--- src/rtl/laundry_req_scheduler.sv ---
// Laundry request scheduler: captures per-floor call presses, removes
// duplicates, queues them in arrival order and presents the oldest as a
// one-hot request until the controller reports it served.
module laundry_req_scheduler #(
   parameter int N_FLOORS = 4,
   parameter int IDX_W    = $clog2(N_FLOORS),
   parameter int CNT_W    = $clog2(N_FLOORS + 1)
) (
   input  logic                clk,
   input  logic                reset,
   input  logic [N_FLOORS-1:0] btn,
   input  logic                wash_done,
   output logic [N_FLOORS-1:0] req_laundry,
   output logic                req_valid,
   output logic [N_FLOORS-1:0] pending,
   output logic [CNT_W-1:0]    count,
   output logic                spurious_done
);

   // queue state
   logic [IDX_W-1:0]    fifo [N_FLOORS];
   logic [IDX_W-1:0]    rd_ptr, wr_ptr;
   logic [CNT_W-1:0]    cnt;
   logic [N_FLOORS-1:0] qmask, cap;

   // next-state terms
   logic                pop, push;
   logic [IDX_W-1:0]    push_idx;
   logic [N_FLOORS-1:0] qmask_pop, new_req, cand, push_oh;
   logic [N_FLOORS-1:0] qmask_nxt, cap_nxt;
   logic [IDX_W-1:0]    rd_nxt, wr_nxt;
   logic [CNT_W-1:0]    cnt_nxt;

   // Pointer increment with explicit wrap so non-power-of-two depths work.
   function automatic logic [IDX_W-1:0] ptr_inc(input logic [IDX_W-1:0] p);
      if (p == IDX_W'(N_FLOORS - 1)) return '0;
      return p + IDX_W'(1);
   endfunction

   // Pop first, then accept new presses against the post-pop mask, then
   // enqueue the lowest-index candidate.
   always_comb begin
      pop       = wash_done && (cnt != '0);
      qmask_pop = qmask;
      if (pop) qmask_pop[fifo[rd_ptr]] = 1'b0;
      new_req   = btn & ~cap & ~qmask_pop;
      cand      = cap | new_req;
      push      = |cand;
      push_idx  = '0;
      for (int i = N_FLOORS - 1; i >= 0; i--)
         if (cand[i]) push_idx = IDX_W'(i);
      push_oh   = push ? (N_FLOORS'(1) << push_idx) : '0;
      cap_nxt   = cand & ~push_oh;
      qmask_nxt = qmask_pop | push_oh;
      rd_nxt    = pop  ? ptr_inc(rd_ptr) : rd_ptr;
      wr_nxt    = push ? ptr_inc(wr_ptr) : wr_ptr;
      cnt_nxt   = cnt + CNT_W'(push) - CNT_W'(pop);
   end

   // Queue control state; reset discards everything queued or captured.
   always_ff @(posedge clk) begin
      if (reset) begin
         rd_ptr <= '0;
         wr_ptr <= '0;
         cnt    <= '0;
         qmask  <= '0;
         cap    <= '0;
      end else begin
         rd_ptr <= rd_nxt;
         wr_ptr <= wr_nxt;
         cnt    <= cnt_nxt;
         qmask  <= qmask_nxt;
         cap    <= cap_nxt;
      end
   end

   // FIFO payload; contents are don't-care until the occupancy covers them.
   always_ff @(posedge clk) begin
      if (!reset && push) fifo[wr_ptr] <= push_idx;
   end

   // Registered outputs derived from the current queue state.
   always_ff @(posedge clk) begin
      if (reset) begin
         req_laundry   <= '0;
         req_valid     <= 1'b0;
         pending       <= '0;
         count         <= '0;
         spurious_done <= 1'b0;
      end else begin
         req_laundry   <= (cnt != '0) ? (N_FLOORS'(1) << fifo[rd_ptr]) : '0;
         req_valid     <= (cnt != '0);
         pending       <= qmask | cap;
         count         <= cnt;
         spurious_done <= wash_done && (cnt == '0);
      end
   end

endmodule

--- config.mk ---
export PLATFORM = asap7
export DESIGN_NAME = laundry_req_scheduler
export DESIGN_NICKNAME = d
export VERILOG_FILES = /design/src/rtl/laundry_req_scheduler.sv
export SDC_FILE = /design/constraint.sdc
export NUM_CORES = 1
export LEC_CHECK = 0
export ABC_AREA = 1
export BUFFER_PORTS_ARGS = -buffer_cell BUFx4_ASAP7_75t_R
export CAP_MARGIN = 0
export CORE_MARGIN = 0.75
export CORE_UTILIZATION = 40
export CORNER = TC
export CTS_BUF_LIST = BUFx4_ASAP7_75t_R BUFx8_ASAP7_75t_R
export DETAILED_ROUTE_END_ITERATION = 12
export GPL_TIMING_DRIVEN = 0
export PLACE_DENSITY = 0.72
export REMOVE_ABC_BUFFERS = 1
export SYNTH_ARGS = -nofsm -noshare
export SYNTH_HDL_FRONTEND = slang
export SYNTH_SLANG_ARGS = --single-unit
--- constraint.sdc ---
# times in ps, capacitances in fF
create_clock -name clk -period 400 [get_ports clk]
set_clock_uncertainty 20 [all_clocks]
set_input_delay 80 -clock clk [delete_from_list [all_inputs] [get_ports clk]]
set_output_delay 80 -clock clk [all_outputs]
set_load 2 [all_outputs]
==> flow_summary.yaml, run 1 <==
outcome:
  status: "finished, final reports clean"
clocking:
  cts_hold_buffers: 0
  insertion_delay_ps: 56
  cts_made_buffers: 5
  cts.htree.levels: 2
  cts_tree: "built"
  path_clk_slew_ps: 24
  cts_num_sinks: 37
  cts_root_buf: "BUFx4"
  clock_path_buffers: 2
logic_synthesis:
  synth_cells: 213
  yosys.area_share.simple_pct: 24.38
  synth-xor-area-share_pct: 0.5920
  async_flop_share_pct: 0
  synth-adder-area-share_pct: 0.7535
  ys_ff_latch: 37
  syn_area_per_cell_um2: 0.1272
  synth.cell_area_um2: 27.09
  synth_warnings: 1
  synth_comb_area_leader: "simple AND/OR/NAND/NOR gates"
  synth_ff_type: "DFFHQNx1"
  synth_compound_area_share_pct: 24.06
  seq_area_frac_synth_pct: 39.83
  synth_cell_types: 27
layout:
  fin_area_um2: 33.91
  antenna_cells: 0
  drive_gt1_share_pct: 33.85
  final_cells: 320
  final_cell_mix: "INVx1 (37), DFFHQNx1 (35), OAI21x1 (27), BUFx4 (24), AOI21x1 (22)"
  num-nets-final: 267
  final_common_cell: "INVx1"
  syn2layout_area_growth_pct: 25.19
worst_setup_path:
  cp_data_arrival_time_ps: 423
  critPathKind: "reg -> reg"
  reg2reg_slack_ps: 1
  slowest_stage: "DFFHQNx2"
  worstPathCellList: "BUFx6f > BUFx4f > NOR2x2 > INVx1 > AOI21x1 > OAI21x1 > OAI21x1 > AOI21x1 > NAND2x1 > OAI21x1 > INVx1 > OA21x2 > FAx1 > NOR2x1"
  required_ps: 424
  critPathMostFrequentCell: "OAI21x1"
  critPathCaptureType: "flop"
  critPathMaxStageDelay_ps: 81
  start_kind: "flop"
  cp_max_fo: 5
routing:
  drtAntennaViolNets: 0
  wl_um: 425
  drcViolationCount: 0
  avgRoutedWirePerCell_um: 1.328
  first_iter_violations: 10
  vias_per_cell: 5.581
  vias: 1786
  drtPass1Iterations: 2
timing:
  rsz0062_at_grt: "true"
  fin_tns_setup_ps: 0
  tightestPinTransition_ps: 111.3
  fin_crit_sh_pct: 99.69
  period_minus_slack_ps: 398.8
  relSlewSlack_pct: 65.23
  finalHoldViolations: 0
  maxSlewViolCount: 0
  finalSetupViolCount: 0
  max_freq_ghz: 2.508
power_and_ir_drop:
  power_frac_clock_pct: 14.7
  seqPwrFrac_pct: 38.9
  p_leak_nw: 28.95
  powerDensity_nw_per_um2: 14280
  internal-power_w: 0.0002910
  p_comb_share_pct: 46.4
  p_sw_w: 0.0001931
  peakVddDrop_mv: 2.954
  netSwitchingFraction_pct: 39.89
global_routing:
  grt_remaining_overflow: 0
  gr-usage-m3_pct: 12.43
  grtUsagem2_pct: 11.77
  busiest_layer: "M3"
  grt_pass1_wl_um: 723
  first_global_vias: 1716
  track_usage_pct: 5.878
  grt_max_degree: 17
  m4_usage_pct: 2.406
die:
  core_area_um2: 66.48
  start_util_pct: 40.75
  num_rows: 30
  fp.dieH_um: 9.729
  dieArea_um2: 94.65
  io_pins: 20
  die_w_um: 9.729
flow_run:
  drv_cap: 0
min_path:
  hp-class: "in -> reg"
placement:
  post_dp_cell_area_um2: 30.22
  io_buffers: 19
  placed_cells: 288
  gp_congestion: 0.5325
  dpl.hpwl_um: 309.5
[power groups by stage]
stage | Combinational (W) | Clock, W | Sequential, W
floorplan | 0.000148 | 0 | 0.000192
global placement | 0.000175 | 0 | 0.000194
detailed placement | 0.000176 | 0 | 0.000195
CTS | 0.000206 | 0.0000713 | 0.000188
global route | 0.000236 | 0.0000753 | 0.000190
finish | 0.000224 | 0.0000713 | 0.000188
[cells by family after synthesis]
family / after synthesis
DFF: 37
xor gates and xnor gates: 1
buffers and inverters: 50
AOI/OAI and AO/OA: 57
adders and majority gates: 1
and+or+nand+nor: 67
[routing by layer]
layer  wire [µm]  part of all wire, %
M2           161                   38
M3           226                   53
M4            29                  6.8
M5             7                  1.6
M6             0                    0
M7             0                    0
[path summary, 6_finish.rpt]
kind                            depth (start not counted)            end      start
worst max register to register                         14         cnt[1]       flop
worst min-delay path                                    2  spurious_done  wash_done
worst max-delay path                                   14         cnt[1]       flop
worst min register to register                          1     pending[0]   qmask[0]
[cells in the mapped netlist, types with 2 or more instances]
library cell	number	area share, %
DFFHQNx1	37	40
NOR2x1	21	6.8
NAND2x1	14	4.5
NAND2x2	7	3.8
INVx4	3	0.97
AND4x1	4	1.5
AO21x1	2	0.65
BUFx2	2	0.54
OA21x2	5	1.9
OR3x1	3	0.97
NAND3x1	2	1.2
INVx2	2	0.43
AND2x2	2	0.65
AOI21x1	22	9.5
INVx1	39	6.3
OAI21x1	27	12
AND3x1	11	3.6
[repair_timing]
| action | 4_1_cts | 5_1_grt |
|---|---|---|
| setup endpoints to repair | 14 | 2 |
| gates resized for setup | 10 | 6 |
| gates cloned | 0 | 0 |
| setup buffers | 17 | 7 |
| pin swaps | 7 | 17 |
[final cells by class]
class | instances | area [µm²]
timing repair buffer | 43 | 4.184
clock inverter | 2 | 0.1604
clock buffer | 6 | 0.6853
fill | 327 | 32.57
inverter | 46 | 2.304
tap | 60 | 1.750
sequential | 37 | 10.82
multi-input combinational | 126 | 14.01
[worst max-delay path: cells and delay by family, from the launching register on]
family / cells / cell delay, ps
AOI/OAI and AO/OA: 6 / 108
adders and majority gates: 1 / 53
buffers and inverters: 4 / 75
DFF: 1 / 81
and+or+nand+nor: 3 / 47
[registers in the layout, summed over array words and instances (netlist names), named ones only]
register and cells:
fifo 8, pending 4, qmask 4, req_laundry 4, cap 3, cnt 3, count 3, rd_ptr 2
wr_ptr 2, req_valid 1, spurious_done 1
[metrics by stage]
stage                     total power [W]  setup WS [ps]  util [%]  hold WS [ps]
after floorplan                 0.0003399         -48.94         -         31.86
after detailed placement        0.0003712         -88.88     45.46         35.10
final                           0.0004841          1.229     51.01         26.64
after global placement          0.0003695         -85.80     45.46         34.01
after CTS                       0.0004647         0.2710     49.63         27.49
after global routing            0.0005016         -13.98     51.01         25.81
Note: power is estimated with default switching activity, not from simulation.
==> run 2: changes to the inputs <==
- CELL_PAD_IN_SITES_DETAIL_PLACEMENT: unset -> 1
- CELL_PAD_IN_SITES_GLOBAL_PLACEMENT: unset -> 1
- PLACE_DENSITY: 0.72 -> 0.84
==> run 2 against run 1 <==
Compared with the run above: the run now ends with negative setup slack unresolved; critical path type unchanged; sequential power about the same; sequential share of layout area increased by 0.28 points; sequential cell count unchanged; wire length increased by 14%; cell area decreased by 0.86%; critical path depth decreased by 2; first-iteration DRC count increased to 2.7 times the previous value; worst hold slack improved by 0.94 ps; critical endpoint unchanged.
==> flow_summary.yaml, run 2 (synthesis gave the netlist of run 1 again) <==
worst_setup_path:
  cp_max_fo: 5
  start_kind: "flop"
  slowest_stage: "DFFHQNx2"
  required_ps: 423
  critPathMaxStageDelay_ps: 84
  critPathMostFrequentCell: "OAI21x1"
  cp_data_arrival_time_ps: 425
  critPathKind: "reg -> reg"
  critPathCaptureType: "flop"
  worstPathCellList: "BUFx3 > OAI21x1 > NOR2x1 > OAI21x1 > OAI21x1 > NAND2x2 > NAND2x2 > OAI21x1 > INVx1 > OA21x2 > FAx1 > NOR2x1"
die:
  dieArea_um2: 94.65
  io_pins: 20
  fp.dieH_um: 9.729
  start_util_pct: 40.75
  num_rows: 30
  core_area_um2: 66.48
  die_w_um: 9.729
routing:
  drcViolationCount: 0
  m4WireLength_um: 32
  wl_um: 483
  top_layer: "M5"
  vias: 1800
  drtPass1Iterations: 2
  wl_m2_um: 185
  drtAntennaViolNets: 0
  first_iter_violations: 27
  vias_per_cell: 5.643
  m3WireLength_um: 256
  avgRoutedWirePerCell_um: 1.514
global_routing:
  track_usage_pct: 6.513
  grt_pass1_wl_um: 798
  grt_max_degree: 17
  grt_remaining_overflow: 0
  first_global_vias: 1774
timing:
  max_freq_ghz: 2.486
  finalSetupViolCount: 2
  relSlewSlack_pct: 64.33
  rsz0062_at_grt: "true"
  tightestPinTransition_ps: 114.1
  fin_tns_setup_ps: -3.890
  finalHoldViolations: 0
  fin_crit_sh_pct: 100.6
  maxSlewViolCount: 0
  period_minus_slack_ps: 402.2
  setup_slack_ps: -2.217
clocking:
  cts_tree: "built"
  cts.htree.levels: 2
  insertion_delay_ps: 56
  cts_num_sinks: 37
  cts_root_buf: "BUFx4"
  path_clk_slew_ps: 22
  cts_made_buffers: 5
  cts_hold_buffers: 0
  clock_path_buffers: 2
layout:
  final_common_cell: "INVx1"
  largest_register_ffs: 8
  syn2layout_area_growth_pct: 24.11
  num-nets-final: 266
  top_register: "fifo"
  drive_gt1_share_pct: 32.43
  final_cell_mix: "INVx1 (36), DFFHQNx1 (35), OAI21x1 (27), BUFx4 (25), AOI21x1 (22)"
  num-fill-cells: 447
  fin_area_um2: 33.62
  final_cells: 319
  antenna_cells: 0
outcome:
  violations: "negative setup slack"
  status: "complete, but fails checks"
power_and_ir_drop:
  powerDensity_nw_per_um2: 14250
  p_leak_nw: 28.79
  total_power_w: 0.0004791
  peakVddDrop_mv: 2.813
placement:
  place_ws_ps: -92.66
  io_buffers: 19
  dpl.hpwl_um: 346.8
  gp_congestion: 0.5233
  placed_cells: 288
  post_dp_cell_area_um2: 30.22
min_path:
  hp-class: "in -> reg"
flow_run:
  drv_cap: 0
==> run 2: worst paths after layout <==
| check | cells after the start | startpoint | endpoint | slack (ps) |
|---|---|---|---|---|
| worst min register to register | 1 | qmask[0] | pending[0] | 34 |
| worst max register to register | 12 | flop | cnt[1] | -2 |
| worst min-delay path | 2 | wash_done | spurious_done | 28 |
| worst max-delay path | 12 | flop | cnt[1] | -2 |
==> run 2: timing repair <==
item,in CTS,in global routing
resized for setup,12,1
pin swaps,12,18
setup buffers,17,6
setup endpoints to repair,14,3
==> run 2: routing by layer <==
| layer | vias up | GRT usage [%] |
|---|---|---|
| M7 | - | 0 |
| M6 | 0 | 0 |
| M5 | 0 | 1.633 |
| M4 | 10 | 2.111 |
| M3 | 64 | 14.41 |
| M2 | 966 | 13.09 |
| M1 | 760 | - |
==> run 2: critical path: cells and delay by family (launching register included) <==
kind / cells / cell delay (ps)
DFF: 1 / 84
buffers and inverters: 2 / 46
and+or+nand+nor: 4 / 75
adders and majority gates: 1 / 54
AOI/OAI and AO/OA: 5 / 108
==> run 2: report_power, final <==
part           internal (W)  leakage (nW)  switching, W
Sequential         0.000161          8.45     0.0000274
Combinational     0.0000930          19.3      0.000125
Clock             0.0000363          1.03     0.0000362
==> run 2: through the flow <==
step / hold slack (ps) / util [%]
floorplan: 31.86 / -
global placement: 34.02 / 45.46
detailed placement: 34.55 / 45.46
CTS: 27.51 / 49.76
global route: 25.17 / 50.57
finish: 27.58 / 50.57
==> run 2: layout make-up <==
class / count / area, µm² / area share, %
repair buffers: 42 / 4.097 / 12.19
flip-flops and latches: 37 / 10.82 / 32.18
multi-input cells: 126 / 13.78 / 40.98
clock inverters: 1 / 0.07290 / 0.2168
clock buffers: 7 / 0.7873 / 2.342
inverters: 46 / 2.318 / 6.895
well taps: 60 / 1.750 / 5.204
